`src/rtl/lsu_sequencer_pkg.sv`:
```
// Shared definitions for the load/store sequencer: funct3 encodings, FSM state
// type and the request legality helpers used at accept time.
package common;

    localparam logic [2:0] LB  = 3'b000;
    localparam logic [2:0] LH  = 3'b001;
    localparam logic [2:0] LW  = 3'b010;
    localparam logic [2:0] LBU = 3'b100;
    localparam logic [2:0] LHU = 3'b101;
    localparam logic [2:0] SB  = 3'b000;
    localparam logic [2:0] SH  = 3'b001;
    localparam logic [2:0] SW  = 3'b010;

    typedef enum logic [1:0] {
        ST_IDLE,
        ST_REQ,
        ST_WAIT_R,
        ST_DONE
    } lsu_state_t;

    function automatic logic lsu_size_legal(input logic write, input logic [2:0] funct3);
        if (write) return (funct3 == SB) || (funct3 == SH) || (funct3 == SW);
        return (funct3 == LB) || (funct3 == LH) || (funct3 == LW) ||
               (funct3 == LBU) || (funct3 == LHU);
    endfunction

    // funct3[1:0] is the access width for every legal load and store encoding.
    function automatic logic lsu_aligned(input logic [2:0] funct3, input logic [1:0] addr_lo);
        case (funct3[1:0])
            2'b01:   return !addr_lo[0];
            2'b10:   return addr_lo == 2'b00;
            default: return 1'b1;
        endcase
    endfunction

endpackage

```
`src/rtl/lsu_sequencer_if.sv`:
```
// Data-memory bus between the sequencer (master) and the memory (slave).
interface lsu_sequencer_if;

    logic        mem_valid;
    logic        mem_ready;
    logic        mem_write;
    logic [31:0] mem_addr;
    logic [3:0]  mem_wstrb;
    logic [31:0] mem_wdata;
    logic        mem_rvalid;
    logic [31:0] mem_rdata;

    modport master (
        output mem_valid, mem_write, mem_addr, mem_wstrb, mem_wdata,
        input  mem_ready, mem_rvalid, mem_rdata
    );

    modport slave (
        input  mem_valid, mem_write, mem_addr, mem_wstrb, mem_wdata,
        output mem_ready, mem_rvalid, mem_rdata
    );

endinterface

```
`src/rtl/lsu_sequencer_load_align.sv`:
```
// Selects the addressed byte/half/word lane of a read word and sign- or
// zero-extends it according to the load funct3.
module lsu_load_align
    import common::*;
(
    input  logic [31:0] rdata,
    input  logic [1:0]  lane,
    input  logic [2:0]  funct3,
    output logic [31:0] result
);

    logic [31:0] shifted;

    always_comb begin
        shifted = rdata >> {lane, 3'b000};
        case (funct3)
            LB:      result = {{24{shifted[7]}}, shifted[7:0]};
            LBU:     result = {24'h0, shifted[7:0]};
            LH:      result = {{16{shifted[15]}}, shifted[15:0]};
            LHU:     result = {16'h0, shifted[15:0]};
            default: result = rdata;
        endcase
    end

endmodule

```
`src/rtl/lsu_sequencer.sv`:
```
// Multi-cycle load/store sequencer: accepts one decoded memory op, runs the
// bus valid/ready handshake and returns extended load data to writeback.
module lsu_sequencer
    import common::*;
#(
    parameter int unsigned TIMEOUT = 255
) (
    input  logic                   clk,
    input  logic                   rst,
    input  logic                   req_valid,
    output logic                   req_ready,
    input  logic                   req_write,
    input  logic [2:0]             req_size,
    input  logic [31:0]            req_addr,
    input  logic [31:0]            req_wdata,
    input  logic [4:0]             req_rd,
    output logic                   stall,
    lsu_sequencer_if.master        mem,
    output logic                   rsp_valid,
    output logic                   rsp_load,
    output logic                   rsp_err,
    output logic [31:0]            rsp_rdata,
    output logic [4:0]             rsp_rd,
    output logic                   misaligned,
    output logic [31:0]            misaligned_addr
);

    localparam int unsigned CNT_W = (TIMEOUT == 0) ? 1 : $clog2(TIMEOUT + 1);
    localparam logic [CNT_W-1:0] CNT_MAX  = CNT_W'(TIMEOUT);
    localparam logic [CNT_W-1:0] CNT_LAST = CNT_W'((TIMEOUT == 0) ? 0 : TIMEOUT - 1);

    lsu_state_t         state_q, state_d;
    logic [CNT_W-1:0]   cnt_q, cnt_d, cnt_inc;
    logic               write_q, write_d;
    logic [2:0]         size_q, size_d;
    logic [31:0]        addr_q, addr_d;
    logic [31:0]        wdata_q, wdata_d;
    logic [4:0]         rd_q, rd_d;
    logic               rsp_valid_q, rsp_valid_d;
    logic               rsp_load_q, rsp_load_d;
    logic               rsp_err_q, rsp_err_d;
    logic [31:0]        rsp_rdata_q, rsp_rdata_d;
    logic [4:0]         rsp_rd_q, rsp_rd_d;
    logic               mis_q, mis_d;
    logic [31:0]        mis_addr_q, mis_addr_d;

    logic               req_legal;
    logic               timed_out;
    logic [31:0]        load_data;
    logic [3:0]         strb;
    logic [31:0]        lane_wdata;

    lsu_load_align u_load_align (
        .rdata  (mem.mem_rdata),
        .lane   (addr_q[1:0]),
        .funct3 (size_q),
        .result (load_data)
    );

    assign req_legal = lsu_size_legal(req_write, req_size) && lsu_aligned(req_size, req_addr[1:0]);
    assign cnt_inc   = (cnt_q == CNT_MAX) ? cnt_q : cnt_q + CNT_W'(1);
    // Expires in the TIMEOUT-th REQ/WAIT_R cycle; a handshake in that cycle still wins.
    assign timed_out = (TIMEOUT != 0) && (cnt_q >= CNT_LAST);

    // NOTE: every always_comb target gets a default first so no latch is inferred.
    always_comb begin
        state_d     = state_q;
        cnt_d       = cnt_q;
        write_d     = write_q;
        size_d      = size_q;
        addr_d      = addr_q;
        wdata_d     = wdata_q;
        rd_d        = rd_q;
        rsp_valid_d = 1'b0;
        rsp_load_d  = 1'b0;
        rsp_err_d   = 1'b0;
        rsp_rdata_d = '0;
        rsp_rd_d    = '0;
        mis_d       = 1'b0;
        mis_addr_d  = '0;

        case (state_q)
            ST_IDLE: begin
                if (req_valid && req_legal) begin
                    write_d = req_write;
                    size_d  = req_size;
                    addr_d  = req_addr;
                    wdata_d = req_wdata;
                    rd_d    = req_rd;
                    cnt_d   = '0;
                    state_d = ST_REQ;
                end else if (req_valid) begin
                    mis_d      = 1'b1;
                    mis_addr_d = req_addr;
                end
            end
            ST_REQ: begin
                cnt_d = cnt_inc;
                if (mem.mem_ready) begin
                    state_d = write_q ? ST_DONE : ST_WAIT_R;
                    if (write_q) begin
                        rsp_valid_d = 1'b1;
                        rsp_rd_d    = rd_q;
                    end
                end else if (timed_out) begin
                    state_d     = ST_DONE;
                    rsp_valid_d = 1'b1;
                    rsp_err_d   = 1'b1;
                    rsp_rd_d    = rd_q;
                end
            end
            ST_WAIT_R: begin
                cnt_d = cnt_inc;
                if (mem.mem_rvalid) begin
                    state_d     = ST_DONE;
                    rsp_valid_d = 1'b1;
                    rsp_load_d  = 1'b1;
                    rsp_rdata_d = load_data;
                    rsp_rd_d    = rd_q;
                end else if (timed_out) begin
                    state_d     = ST_DONE;
                    rsp_valid_d = 1'b1;
                    rsp_err_d   = 1'b1;
                    rsp_rd_d    = rd_q;
                end
            end
            default: state_d = ST_IDLE;
        endcase
    end

    // NOTE: sequential state uses non-blocking assignments only.
    always_ff @(posedge clk) begin
        if (rst) begin
            state_q     <= ST_IDLE;
            cnt_q       <= '0;
            write_q     <= 1'b0;
            size_q      <= '0;
            addr_q      <= '0;
            wdata_q     <= '0;
            rd_q        <= '0;
            rsp_valid_q <= 1'b0;
            rsp_load_q  <= 1'b0;
            rsp_err_q   <= 1'b0;
            rsp_rdata_q <= '0;
            rsp_rd_q    <= '0;
            mis_q       <= 1'b0;
            mis_addr_q  <= '0;
        end else begin
            state_q     <= state_d;
            cnt_q       <= cnt_d;
            write_q     <= write_d;
            size_q      <= size_d;
            addr_q      <= addr_d;
            wdata_q     <= wdata_d;
            rd_q        <= rd_d;
            rsp_valid_q <= rsp_valid_d;
            rsp_load_q  <= rsp_load_d;
            rsp_err_q   <= rsp_err_d;
            rsp_rdata_q <= rsp_rdata_d;
            rsp_rd_q    <= rsp_rd_d;
            mis_q       <= mis_d;
            mis_addr_q  <= mis_addr_d;
        end
    end

    always_comb begin
        case (size_q[1:0])
            2'b00: begin
                strb       = 4'b0001 << addr_q[1:0];
                lane_wdata = {4{wdata_q[7:0]}};
            end
            2'b01: begin
                strb       = 4'b0011 << addr_q[1:0];
                lane_wdata = {2{wdata_q[15:0]}};
            end
            default: begin
                strb       = 4'b1111;
                lane_wdata = wdata_q;
            end
        endcase
    end

    assign req_ready       = (state_q == ST_IDLE);
    assign stall           = ((state_q == ST_IDLE) && req_valid && req_legal) ||
                             (state_q == ST_REQ) || (state_q == ST_WAIT_R);

    assign mem.mem_valid   = (state_q == ST_REQ);
    assign mem.mem_write   = (state_q == ST_REQ) && write_q;
    assign mem.mem_addr    = (state_q == ST_REQ) ? {addr_q[31:2], 2'b00} : 32'h0;
    assign mem.mem_wstrb   = ((state_q == ST_REQ) && write_q) ? strb : 4'h0;
    assign mem.mem_wdata   = ((state_q == ST_REQ) && write_q) ? lane_wdata : 32'h0;

    assign rsp_valid       = rsp_valid_q;
    assign rsp_load        = rsp_load_q;
    assign rsp_err         = rsp_err_q;
    assign rsp_rdata       = rsp_rdata_q;
    assign rsp_rd          = rsp_rd_q;
    assign misaligned      = mis_q;
    assign misaligned_addr = mis_addr_q;

endmodule
```
`src/flat_wrapper.sv`:
```
// flat-port wrapper written by rule: the top's interface ports become plain ports
module lsu_sequencer_flat import common::*;
#(
    parameter int unsigned TIMEOUT = 255
)
  (clk, rst, req_valid, req_ready, req_write, req_size, req_addr, req_wdata, req_rd, stall, rsp_valid, rsp_load, rsp_err, rsp_rdata, rsp_rd, misaligned, misaligned_addr, mem_mem_valid, mem_mem_write, mem_mem_addr, mem_mem_wstrb, mem_mem_wdata, mem_mem_ready, mem_mem_rvalid, mem_mem_rdata);
  lsu_sequencer_if mem_i ();
  input  logic clk;
  input  logic rst;
  input  logic req_valid;
  output logic req_ready;
  input  logic req_write;
  input  logic [2:0] req_size;
  input  logic [31:0] req_addr;
  input  logic [31:0] req_wdata;
  input  logic [4:0] req_rd;
  output logic stall;
  output logic rsp_valid;
  output logic rsp_load;
  output logic rsp_err;
  output logic [31:0] rsp_rdata;
  output logic [4:0] rsp_rd;
  output logic misaligned;
  output logic [31:0] misaligned_addr;
  output wire logic [$bits(mem_i.mem_valid)-1:0] mem_mem_valid;
  output wire logic [$bits(mem_i.mem_write)-1:0] mem_mem_write;
  output wire logic [$bits(mem_i.mem_addr)-1:0] mem_mem_addr;
  output wire logic [$bits(mem_i.mem_wstrb)-1:0] mem_mem_wstrb;
  output wire logic [$bits(mem_i.mem_wdata)-1:0] mem_mem_wdata;
  input wire logic [$bits(mem_i.mem_ready)-1:0] mem_mem_ready;
  input wire logic [$bits(mem_i.mem_rvalid)-1:0] mem_mem_rvalid;
  input wire logic [$bits(mem_i.mem_rdata)-1:0] mem_mem_rdata;
  assign mem_mem_valid = mem_i.mem_valid;
  assign mem_mem_write = mem_i.mem_write;
  assign mem_mem_addr = mem_i.mem_addr;
  assign mem_mem_wstrb = mem_i.mem_wstrb;
  assign mem_mem_wdata = mem_i.mem_wdata;
  assign mem_i.mem_ready = mem_mem_ready;
  assign mem_i.mem_rvalid = mem_mem_rvalid;
  assign mem_i.mem_rdata = mem_mem_rdata;
  lsu_sequencer #(.TIMEOUT(TIMEOUT)) u_core (.clk(clk), .rst(rst), .req_valid(req_valid), .req_ready(req_ready), .req_write(req_write), .req_size(req_size), .req_addr(req_addr), .req_wdata(req_wdata), .req_rd(req_rd), .stall(stall), .mem(mem_i), .rsp_valid(rsp_valid), .rsp_load(rsp_load), .rsp_err(rsp_err), .rsp_rdata(rsp_rdata), .rsp_rd(rsp_rd), .misaligned(misaligned), .misaligned_addr(misaligned_addr));
endmodule
```
`config.mk`:
```
export PLATFORM = ihp-sg13g2
export DESIGN_NAME = lsu_sequencer_flat
export DESIGN_NICKNAME = d
export VERILOG_FILES = /design/src/rtl/lsu_sequencer_pkg.sv /design/src/rtl/lsu_sequencer_if.sv /design/src/rtl/lsu_sequencer_load_align.sv /design/src/rtl/lsu_sequencer.sv /design/src/flat_wrapper.sv
export SDC_FILE = /design/constraint.sdc
export NUM_CORES = 1
export LEC_CHECK = 0
export ABC_AREA = 1
export BUFFER_PORTS_ARGS = -buffer_cell sg13g2_buf_2
export CAP_MARGIN = 25
export CORE_MARGIN = 20
export CORE_UTILIZATION = 45
export DETAILED_ROUTE_END_ITERATION = 7
export PLACE_DENSITY = 0.72
export SETUP_SLACK_MARGIN = 0.05
export SLEW_MARGIN = 20
export SYNTH_ARGS = -nofsm -noshare
export SYNTH_HDL_FRONTEND = slang
export SYNTH_SLANG_ARGS = --single-unit
export TNS_END_PERCENT = 10
```
`constraint.sdc`:
```
create_clock -name clk -period 1.56 [get_ports clk]
set_clock_uncertainty 0.1 [all_clocks]
set_input_delay 0.234 -clock clk [delete_from_list [all_inputs] [get_ports clk]]
set_output_delay 0.234 -clock clk [all_outputs]
set_load 0.03 [all_outputs]
```
==> results_dict.tcl, run 1 <==
set metrics [dict create \
    outcome "finished with violations" \
    violations "max-fanout violations, negative setup slack" \
    endpoint_kind "primary output" \
    hold_path_class "in -> reg" \
    drv_cap 0 \
    cp.required_ns 1.23 \
    avgSynthCellArea_um2 15.9 \
    yosysSeqAreaShare 0.564 \
    setup_viol 1 \
    fill_cells 1296 \
    finalPower_mw 11.3 \
    tap_cells 0 \
    fin_crit_ns 1.59 \
    cp.arrival_ns 1.26 \
    dp_hpwl_um 25900 \
    hold_end "u_core.size_q[0]" \
    synth_top_area_share 0.564 \
    critPathMaxFanout 8 \
    drtIter0Drc 336 \
    gp_congestion 0.548 \
    grt_max_degree 17 \
    rsz0062_at_grt "yes" \
    synth_seq_cells 156 \
    slew_headroom 0.924 \
    pre_cts_ws_ns 0.0329 \
    start_util 0.460 \
    clk_pin_slew_ns 0.03 \
    yosysTopAreaCell "dfrbpq_1" \
    syn_inst 851 \
    grt_overflow 0 \
    grt_pass1_wl_um 51900 \
    worstSetupPathType "reg -> out" \
    die_area_um2 45600 \
    cts.sinks 156 \
    first_pass_iters 4 \
    metal2_usage 0.268 \
    layout-drive-gt1-share 0.297 \
    cts_max_level 5 \
    use_metal3 0.143 \
    wirelength_um 35800 \
    ant_nets 0 \
    core_area_um2 29500 \
    clockRootBuffer "buf_8" \
    hold_depth 3 \
    vias 7418 \
    syn2layout_area_growth_pct 53.7 \
    fp.dieW_um 214 \
    io_buffer_count 252 \
    clk_latency_ns 0.37 \
    antennaDiodeCount 0 \
    holdCritStartpoint "req_size[0]" \
    wl_per_cell_um 24.9 \
    synth.area.top_cells "dfrbpq_1 56%, a21oi_1 8.2%, o21ai_1 6.8%" \
    ir_drop_v 0.0101 \
    grt_antenna_before_repair 0 \
    powerDensity_nw_per_um2 542 \
    drv_fanout 1 \
    r2r_start "u_core.state_q[0]" \
    synth_area_um2 13500 \
    synth_warnings 1 \
    reg2reg_to "u_core.addr_q[7]" \
    cts_tree "done" \
    p_leak_nw 733 \
    setup_slack_ns -0.0335 \
    grtUsageTotal 0.100 \
    drc_errors 0 \
    io_pins 255 \
    worstMarginPinSlew_ns 0.191 \
    ys_types 27 \
    use_metal4 0.00499 \
    grt_pass1_vias 7310 \
    crit_path_start_kind "register" \
    fin_crit_sh 1.02 \
    busiest_layer "Metal2" \
    slew_violations 0 \
    cts_buffers 49 \
    finalHoldViolations 0 \
    cts_max_path_buffers 3 \
    r2r_setup_slack_ns 0.22 \
    die_h_um 214 \
    avgViaCountPerCell 5.16 \
    nets 1546 \
    max_freq_mhz 628 \
    rows 45 \
    r2r_cells 9 \
]
-- cells in the mapped netlist --
library cell,instances
buf_2,11
nor2_1,108
buf_4,17
buf_1,25
buf_16,1
nand2_2,6
tielo,1
buf_8,3
nand2b_1,12
a221oi_1,8
nand2b_2,1
nand2_1,67
nor2_2,18
inv_1,99
dfrbpq_1,156
nor2b_1,41
a22oi_1,9
inv_8,1
nor2b_2,10
a21oi_1,123
tiehi,1
a21oi_2,1
nand3_1,17
nor3_1,8
inv_2,5
o21ai_1,101
inv_4,1
-- metal layers --
| layer | wire length [um] | vias up | part of all wire |
|---|---|---|---|
| Metal1 | - | 3890 | - |
| Metal5 | 3 | - | 0.000084 |
| Metal3 | 14200 | 234 | 0.40 |
| Metal2 | 19800 | 3290 | 0.55 |
| Metal4 | 1840 | 4 | 0.051 |
-- critical path, stage by stage (launching register included) --
cell	delay (ns)
dfrbpq_2	0.20
buf_4	0.13
buf_1	0.17
nor2_1	0.07
a21oi_1	0.13
nor2_2	0.09
buf_8	0.09
-- cell families (layout without fill, tap and decap cells) --
kind of cell	after synthesis	in the layout	synth area share
other	2	158	0.00107
buffers and inverters	163	594	0.0922
AOI/OAI and AO/OA	242	242	0.167
and+or+nand+nor	288	288	0.176
DFF	156	156	0.564
-- placed cells by master (no fill, tap or decap), types with 9 or more instances in the layout --
cell / count
a21oi_1: 120
a22oi_1: 9
buf_1: 72
buf_16: 18
buf_2: 231
buf_4: 14
buf_8: 71
dfrbpq_1: 151
dlygate4sd3_1: 78
inv_1: 100
nand2_1: 66
nand2b_1: 12
nand3_1: 17
nor2_1: 70
nor2_2: 56
nor2b_1: 41
nor2b_2: 10
o21ai_1: 101
tiehi: 156
-- state kept, by name (all words and copies together), names as in the netlist, 2 cells and up --
name / count
u_core.size_q: 3
u_core.wdata_q: 32
u_core.rsp_rdata: 32
u_core.addr_q: 32
u_core.rsp_rd: 5
u_core.misaligned_addr: 32
u_core.rd_q: 5
u_core.cnt_q: 8
u_core.state_q: 2
-- layout make-up --
cell class              instances  area, um^2  share of cell area
clock buffers                  49        1500              0.0723
clock inverters                 4        21.8             0.00105
inverters                     106         613              0.0295
multi-input cells             530        4800               0.231
flip-flops and latches        156        7650               0.368
tie cells                     158        1150              0.0551
repair buffers                435        5080               0.244
-- worst max-delay path by stage --
stage / start / end / slack [ns] / depth (start not counted)
2_1_floorplan: u_core.state_q[0] / mem_mem_wdata[10] / 0.17 / 7
3_3_place_gp: req_addr[0] / u_core.wdata_q[29] / 0.16 / 10
3_5_place_dp: req_addr[0] / u_core.addr_q[21] / 0.03 / 11
4_1_cts: u_core.size_q[1] / mem_mem_wdata[29] / 0.01 / 7
5_1_grt: u_core.size_q[1] / mem_mem_wdata[17] / -0.12 / 6
6_report: u_core.size_q[1] / mem_mem_wdata[17] / -0.03 / 6
-- repair_timing --
action / CTS / global route
hold endpoints to repair: 106 / 0
setup buffers: 10 / 2
setup endpoints to repair: 64 / 61
pin swaps: 10 / 7
gates resized for setup: 77 / 74
hold buffers: 78 / 0
-- power by group --
part           switching [mW]  internal, mW
Combinational           0.666         0.474
Clock                    1.37          3.05
Sequential             0.0518          5.67
Total                    2.09          9.19
-- through the flow --
step | hold WS (ns) | TNS [ns] | cells | area [um^2] | utilization
2_1_floorplan | 0.154 | 0 | 1007 | 14700 | -
3_3_place_gp | 0.161 | 0 | 1294 | 17100 | 0.579
3_5_place_dp | 0.168 | 0 | 1295 | 17100 | 0.579
4_1_cts | 0.00402 | 0 | 1436 | 20300 | 0.689
5_1_grt | 0.0115 | -1.69 | 1438 | 20800 | 0.706
6_report | 0.0172 | -0.0335 | 1438 | 20800 | 0.706
(Power assumes the default switching activity.)
==> run 2, diff against run 1 <==
- SETUP_SLACK_MARGIN: 0.05 -> 0.3
==> run 2 against run 1 <==
Sequential share of layout area fell by 1.3 points. Via count rose by 3.0%. The run still ends with max-fanout violations, negative setup slack unresolved. Utilization is 2.6 points higher. Critical path depth grew 2. Flip-flop and latch count unchanged.
==> results_dict.tcl, run 2 (synthesis gave the netlist of run 1 again) <==
set metrics [dict create \
    outcome "finished with violations" \
    violations "max-fanout violations, negative setup slack" \
    cp.required_ns 1.23 \
    crit_path_start_kind "register" \
    syn2layout_area_growth_pct 59.3 \
    grt_max_degree 17 \
    fin_crit_ns 1.58 \
    powerDensity_nw_per_um2 531 \
    ant_nets 0 \
    top_layer_used "Metal4" \
    cts_buffers 49 \
    finalHoldViolations 0 \
    antennaDiodeCount 0 \
    setup_viol 7 \
    max_freq_mhz 632 \
    rsz0062_at_grt "yes" \
    dr_wl_metal3_um 15300 \
    gp_congestion 0.556 \
    fin_crit_sh 1.01 \
    worstMarginPinSlew_ns 0.235 \
    wirelength_um 40000 \
    grt_pass1_wl_um 53700 \
    vias 7639 \
    cts_max_level 5 \
    grt_antenna_before_repair 0 \
    placedInstanceArea_um2 17100 \
    dp_hpwl_um 26500 \
    cp.arrival_ns 1.25 \
    tap_cells 0 \
    clockRootBuffer "buf_8" \
    dp_cells 1287 \
    start_util 0.460 \
    finalInstanceArea_um2 21600 \
    hold_path_class "in -> reg" \
    die_h_um 214 \
    metal2_length_um 23400 \
    reg2reg_to "u_core.rsp_rd[1]" \
    cts_tree "done" \
    endpoint_kind "primary output" \
    layout_common_cells "222 x buf_2, 156 x tiehi, 151 x dfrbpq_1" \
    setup_tns_ns -0.0630 \
    clk_pin_slew_ns 0.03 \
    pre_cts_ws_ns 0.109 \
    grtUsageTotal 0.104 \
    cts_max_path_buffers 3 \
    ir_drop_v 0.00689 \
    crit_end "mem_mem_addr[14]" \
    startpoint "u_core.state_q[0]" \
    drtIter0Drc 330 \
    clk_latency_ns 0.37 \
    instances_no_fill 1467 \
    r2r_start "u_core.state_q[0]" \
    slew_headroom 0.906 \
    r2r_cells 18 \
    io_pins 255 \
    grt_overflow 0 \
    layout-drive-gt1-share 0.320 \
    slew_violations 0 \
    grt_pass1_vias 7389 \
    core_area_um2 29500 \
    setup_slack_ns -0.0214 \
    first_pass_iters 4 \
    worstSetupPathType "reg -> out" \
    wl_per_cell_um 27.2 \
    drc_errors 0 \
    p_leak_nw 704 \
    die_area_um2 45600 \
    nets 1575 \
    drv_cap 0 \
    drv_fanout 1 \
    r2r_setup_slack_ns -0.01 \
    io_buffer_count 252 \
    hold_depth 3 \
    finalPower_mw 11.5 \
    layout_commonest_cell "buf_2" \
    rows 45 \
    metal4_length_um 1230 \
    cts.sinks 156 \
    fp.dieW_um 214 \
    critPathMaxFanout 4 \
    avgViaCountPerCell 5.21 \
]
[run 2: changes by cell type in the layout (fill, tap and decap cells not counted), sizes merged]
cell / change
buf: +10
dlygate4sd3: +19
[run 2: repair_timing]
action,in CTS,in global routing
cloned,0,0
gates resized for setup,67,144
hold buffers,82,15
pin swaps,11,27
setup buffers,25,5
setup endpoints to repair,164,190
endpoints found under the hold margin,111,15
[run 2: where the power goes]
group	switching (mW)	internal (mW)	total, mW
clock network	1.40	3.05	4.44
logic	0.722	0.573	1.29
registers	0.0557	5.67	5.73
total	2.18	9.29	11.5
[run 2: area by class of cell]
type	instances	area [um^2]
repair buffers	464	5790
clock inverters	4	21.8
multi-input cells	530	4860
fillers	1251	7890
clock buffers	49	1500
inverters	106	619
flip-flops and latches	156	7650
tie cells	158	1150
[run 2: worst max-delay path, cell delays in order (launching register included)]
cell and delay, ns:
dfrbpq_2 0.19, inv_2 0.03, nor2_2 0.08, inv_2 0.07, buf_8 0.09, buf_16 0.08, buf_2 0.09, nor2_1 0.10
buf_4 0.14
[run 2: per-layer routing]
metal	vias to the layer above	track usage
Metal1	3933	-
Metal2	3520	0.283
Metal3	186	0.147
Metal4	0	0.00382
Metal5	-	0
[run 2: how the worst min path moves through the flow]
stage	from	to	slack [ns]
after floorplan	u_core.rd_q[0]	u_core.rsp_rd[0]	0.15
after global placement	u_core.rd_q[1]	u_core.rsp_rd[1]	0.16
after detailed placement	u_core.rd_q[4]	u_core.rsp_rd[4]	0.17
after CTS	mem_mem_rdata[16]	u_core.rsp_rdata[16]	0.002
after global routing	req_valid	u_core.misaligned	0.01
final	req_wdata[29]	u_core.wdata_q[29]	0.02
[run 2: stage by stage]
stage | util | hold slack, ns
final | 0.732 | 0.0190
after global routing | 0.732 | 0.0120
after CTS | 0.696 | 0.00156
after detailed placement | 0.580 | 0.175
after global placement | 0.580 | 0.164
after floorplan | - | 0.154
==> run 3, diff against run 2 <==
- ABC_AREA: 1 -> default
==> run 3 against run 2 <==
Die area shrank 0.16%. Power down 3.4%. Sequential power down 1%. Sequential share of layout area down 0.57 points. Largest power group unchanged. Non-clock buffer count down 13. Largest cell class unchanged. The run ends with max-fanout violations unresolved. Critical endpoint is now mem_mem_wdata[15]. Clock-buffer cell count unchanged.
==> results_dict.tcl, run 3 <==
set metrics [dict create \
    outcome "finished with violations" \
    violations "max-fanout violations" \
    drc_errors 0 \
    grt_pass1_vias 7383 \
    synth.area.top_cells "dfrbpq_1 57%, nand2_1 10%, a21oi_1 8.1%" \
    seqPwrFrac 0.511 \
    startpoint "u_core.state_q[0]" \
    reg2reg_to "u_core.misaligned_addr[19]" \
    ant_nets 0 \
    ys_types 38 \
    yosysTopAreaCell "dfrbpq_1" \
    grtUsageTotal 0.105 \
    slew_headroom 0.897 \
    grt_max_degree 17 \
    p_int_mw 9.17 \
    syn2layout_area_growth_pct 62.6 \
    clk_pin_slew_ns 0.02 \
    first_pass_iters 5 \
    clk_latency_ns 0.36 \
    yosys-top-cells-count "188 x nand2_1, 156 x dfrbpq_1, 120 x a21oi_1" \
    p_leak_nw 693 \
    vias 7397 \
    powerDensity_nw_per_um2 504 \
    max_freq_mhz 646 \
    placedInstanceArea_um2 17200 \
    rows 45 \
    die_area_um2 45500 \
    cts_max_path_buffers 3 \
    cts_buffers 49 \
    setup_viol 0 \
    post-synth-top-count-cell "nand2_1" \
    slew_violations 0 \
    p_comb_frac 0.094 \
    final_core_util 0.748 \
    fp.dieW_um 213 \
    r2r_cells 8 \
    cts.sinks 156 \
    layout_commonest_cell "buf_2" \
    synth_area_um2 13500 \
    ir_drop_v 0.00842 \
    synth_simple_gate_area_frac 0.219 \
    cts_tree "done" \
    r2r_start "u_core.state_q[0]" \
    yosysSeqAreaShare 0.565 \
    synth_warnings 1 \
    antennaDiodeCount 0 \
    dp_hpwl_um 27200 \
    synth_comb_area_leader "simple AND/OR/NAND/NOR gates" \
    grt_overflow 0 \
    rsz0062_at_grt "yes" \
    avgSynthCellArea_um2 17.2 \
    finalHoldViolations 0 \
    crit_end "mem_mem_wdata[15]" \
    power_frac_clock 0.395 \
    synthXorXnorAreaFrac 0.00107 \
    synth_compound_area_frac 0.124 \
    nets 1490 \
    io_pins 255 \
    cp.required_ns 1.23 \
    synth_seq_cells 156 \
    grt_pass1_wl_um 54000 \
    hold_path_class "in -> reg" \
    switching_share 0.172 \
    pre_cts_ws_ns -0.111 \
    drv_fanout 1 \
    critPathMaxFanout 8 \
    fin_crit_sh 0.993 \
    wl_per_cell_um 27.8 \
    fin_crit_ns 1.55 \
    syn_inst 786 \
    core_area_um2 29400 \
    setup_slack_ns 0.0114 \
    hold_ws_ns 0.0438 \
    wirelength_um 38400 \
    die_h_um 213 \
    clockRootBuffer "buf_8" \
    gp_congestion 0.542 \
    layout-drive-gt1-share 0.322 \
    drtIter0Drc 389 \
    synth_top_area_share 0.565 \
    cp.arrival_ns 1.21 \
    drv_cap 0 \
    worstSetupPathType "reg -> out" \
    endpoint_kind "primary output" \
    synthMuxAreaShare 0.0256 \
    switchingPower_mw 1.90 \
    worstMarginPinSlew_ns 0.259 \
    layout_common_cells "204 x buf_2, 181 x nand2_1, 156 x tiehi" \
    r2r_setup_slack_ns 0.18 \
    avgViaCountPerCell 5.35 \
    crit_path_start_kind "register" \
    cts_max_level 5 \
    io_buffer_count 252 \
    tap_cells 0 \
    finalInstanceArea_um2 22000 \
    synth_top_flop_cell "dfrbpq_1" \
    start_util 0.460 \
    grt_antenna_before_repair 0 \
]
[run 3: cell types whose count changed in the layout (fill, tap and decap cells not counted), sizes merged, moves of 3 or more]
cell | before | now
o21ai | 101 | 12
nand3 | 17 | 7
a21o | 0 | 19
nand2 | 73 | 189
nor4 | 0 | 3
a21oi | 124 | 121
nand2b | 13 | 5
mux2 | 0 | 17
inv | 110 | 16
buf | 416 | 404
or2 | 0 | 5
nor2b | 51 | 6
and2 | 0 | 97
nor2 | 126 | 36
[run 3: cells by family after synthesis]
logic type                Yosys count
muxes                              18
buffers and inverters              76
and+or+nand+nor                   363
DFF                               156
xor gates and xnor gates            1
other                               2
AOI/OAI and AO/OA                 170
[run 3: critical path: stages, from the launching register on]
cell      delay [ns]
dfrbpq_2        0.19
nor2b_2         0.14
nand2_2         0.07
buf_8           0.10
buf_16          0.08
buf_16          0.08
a21oi_2         0.09
buf_8           0.11
[run 3: how the worst min path moves through the flow]
stage / endpoint / slack [ns] / start / depth (start not counted)
global placement: u_core.rsp_rd[1] / 0.16 / u_core.rd_q[1] / 1
detailed placement: u_core.rsp_rd[0] / 0.17 / u_core.rd_q[0] / 1
finish: u_core.rsp_err / 0.04 / mem_mem_ready / 4
floorplan: u_core.rsp_rd[0] / 0.15 / u_core.rd_q[0] / 1
CTS: u_core.misaligned_addr[0] / 0.01 / req_addr[0] / 3
global route: u_core.misaligned_addr[0] / 0.02 / req_addr[0] / 3
[run 3: metal layers]
layer	GRT usage	wire (um)	vias to the layer above
Metal1	-	-	3747
Metal2	0.291	21800	3390
Metal3	0.144	14500	258
Metal4	0.00196	2010	2
Metal5	0	20	-
[run 3: timing repair]
| action | CTS | global route |
|---|---|---|
| setup endpoints to repair | 209 | 217 |
| pin swaps | 4 | 32 |
| setup buffers | 3 | 7 |
| hold buffers | 96 | 0 |
| gates resized for setup | 102 | 145 |
| endpoints found under the hold margin | 127 | 0 |
[run 3: metrics by stage]
step | total power [mW] | cells | setup TNS [ns]
2_1_floorplan | 6.14 | 942 | 0
3_3_place_gp | 6.41 | 1222 | 0
3_5_place_dp | 6.42 | 1223 | -0.484
4_1_cts | 11.0 | 1375 | 0
5_1_grt | 11.4 | 1382 | -0.730
6_report | 11.1 | 1382 | 0
[run 3: cell type report]
cell class | instances | area [um^2]
sequential | 156 | 7660
clock buffer | 49 | 1500
timing repair buffer | 451 | 6350
tie | 158 | 1150
inverter | 12 | 88.9
fill | 1203 | 7420
clock inverter | 4 | 21.8
multi-input combinational | 552 | 5200
[run 3: power groups by stage]
| stage | logic [mW] | registers [mW] | clock network [mW] |
|---|---|---|---|
| after global placement | 0.718 | 5.69 | 0 |
| after floorplan | 0.432 | 5.71 | 0 |
| after global routing | 1.12 | 5.67 | 4.63 |
| after CTS | 0.948 | 5.65 | 4.42 |
| after detailed placement | 0.728 | 5.70 | 0 |
| final | 1.04 | 5.66 | 4.38 |
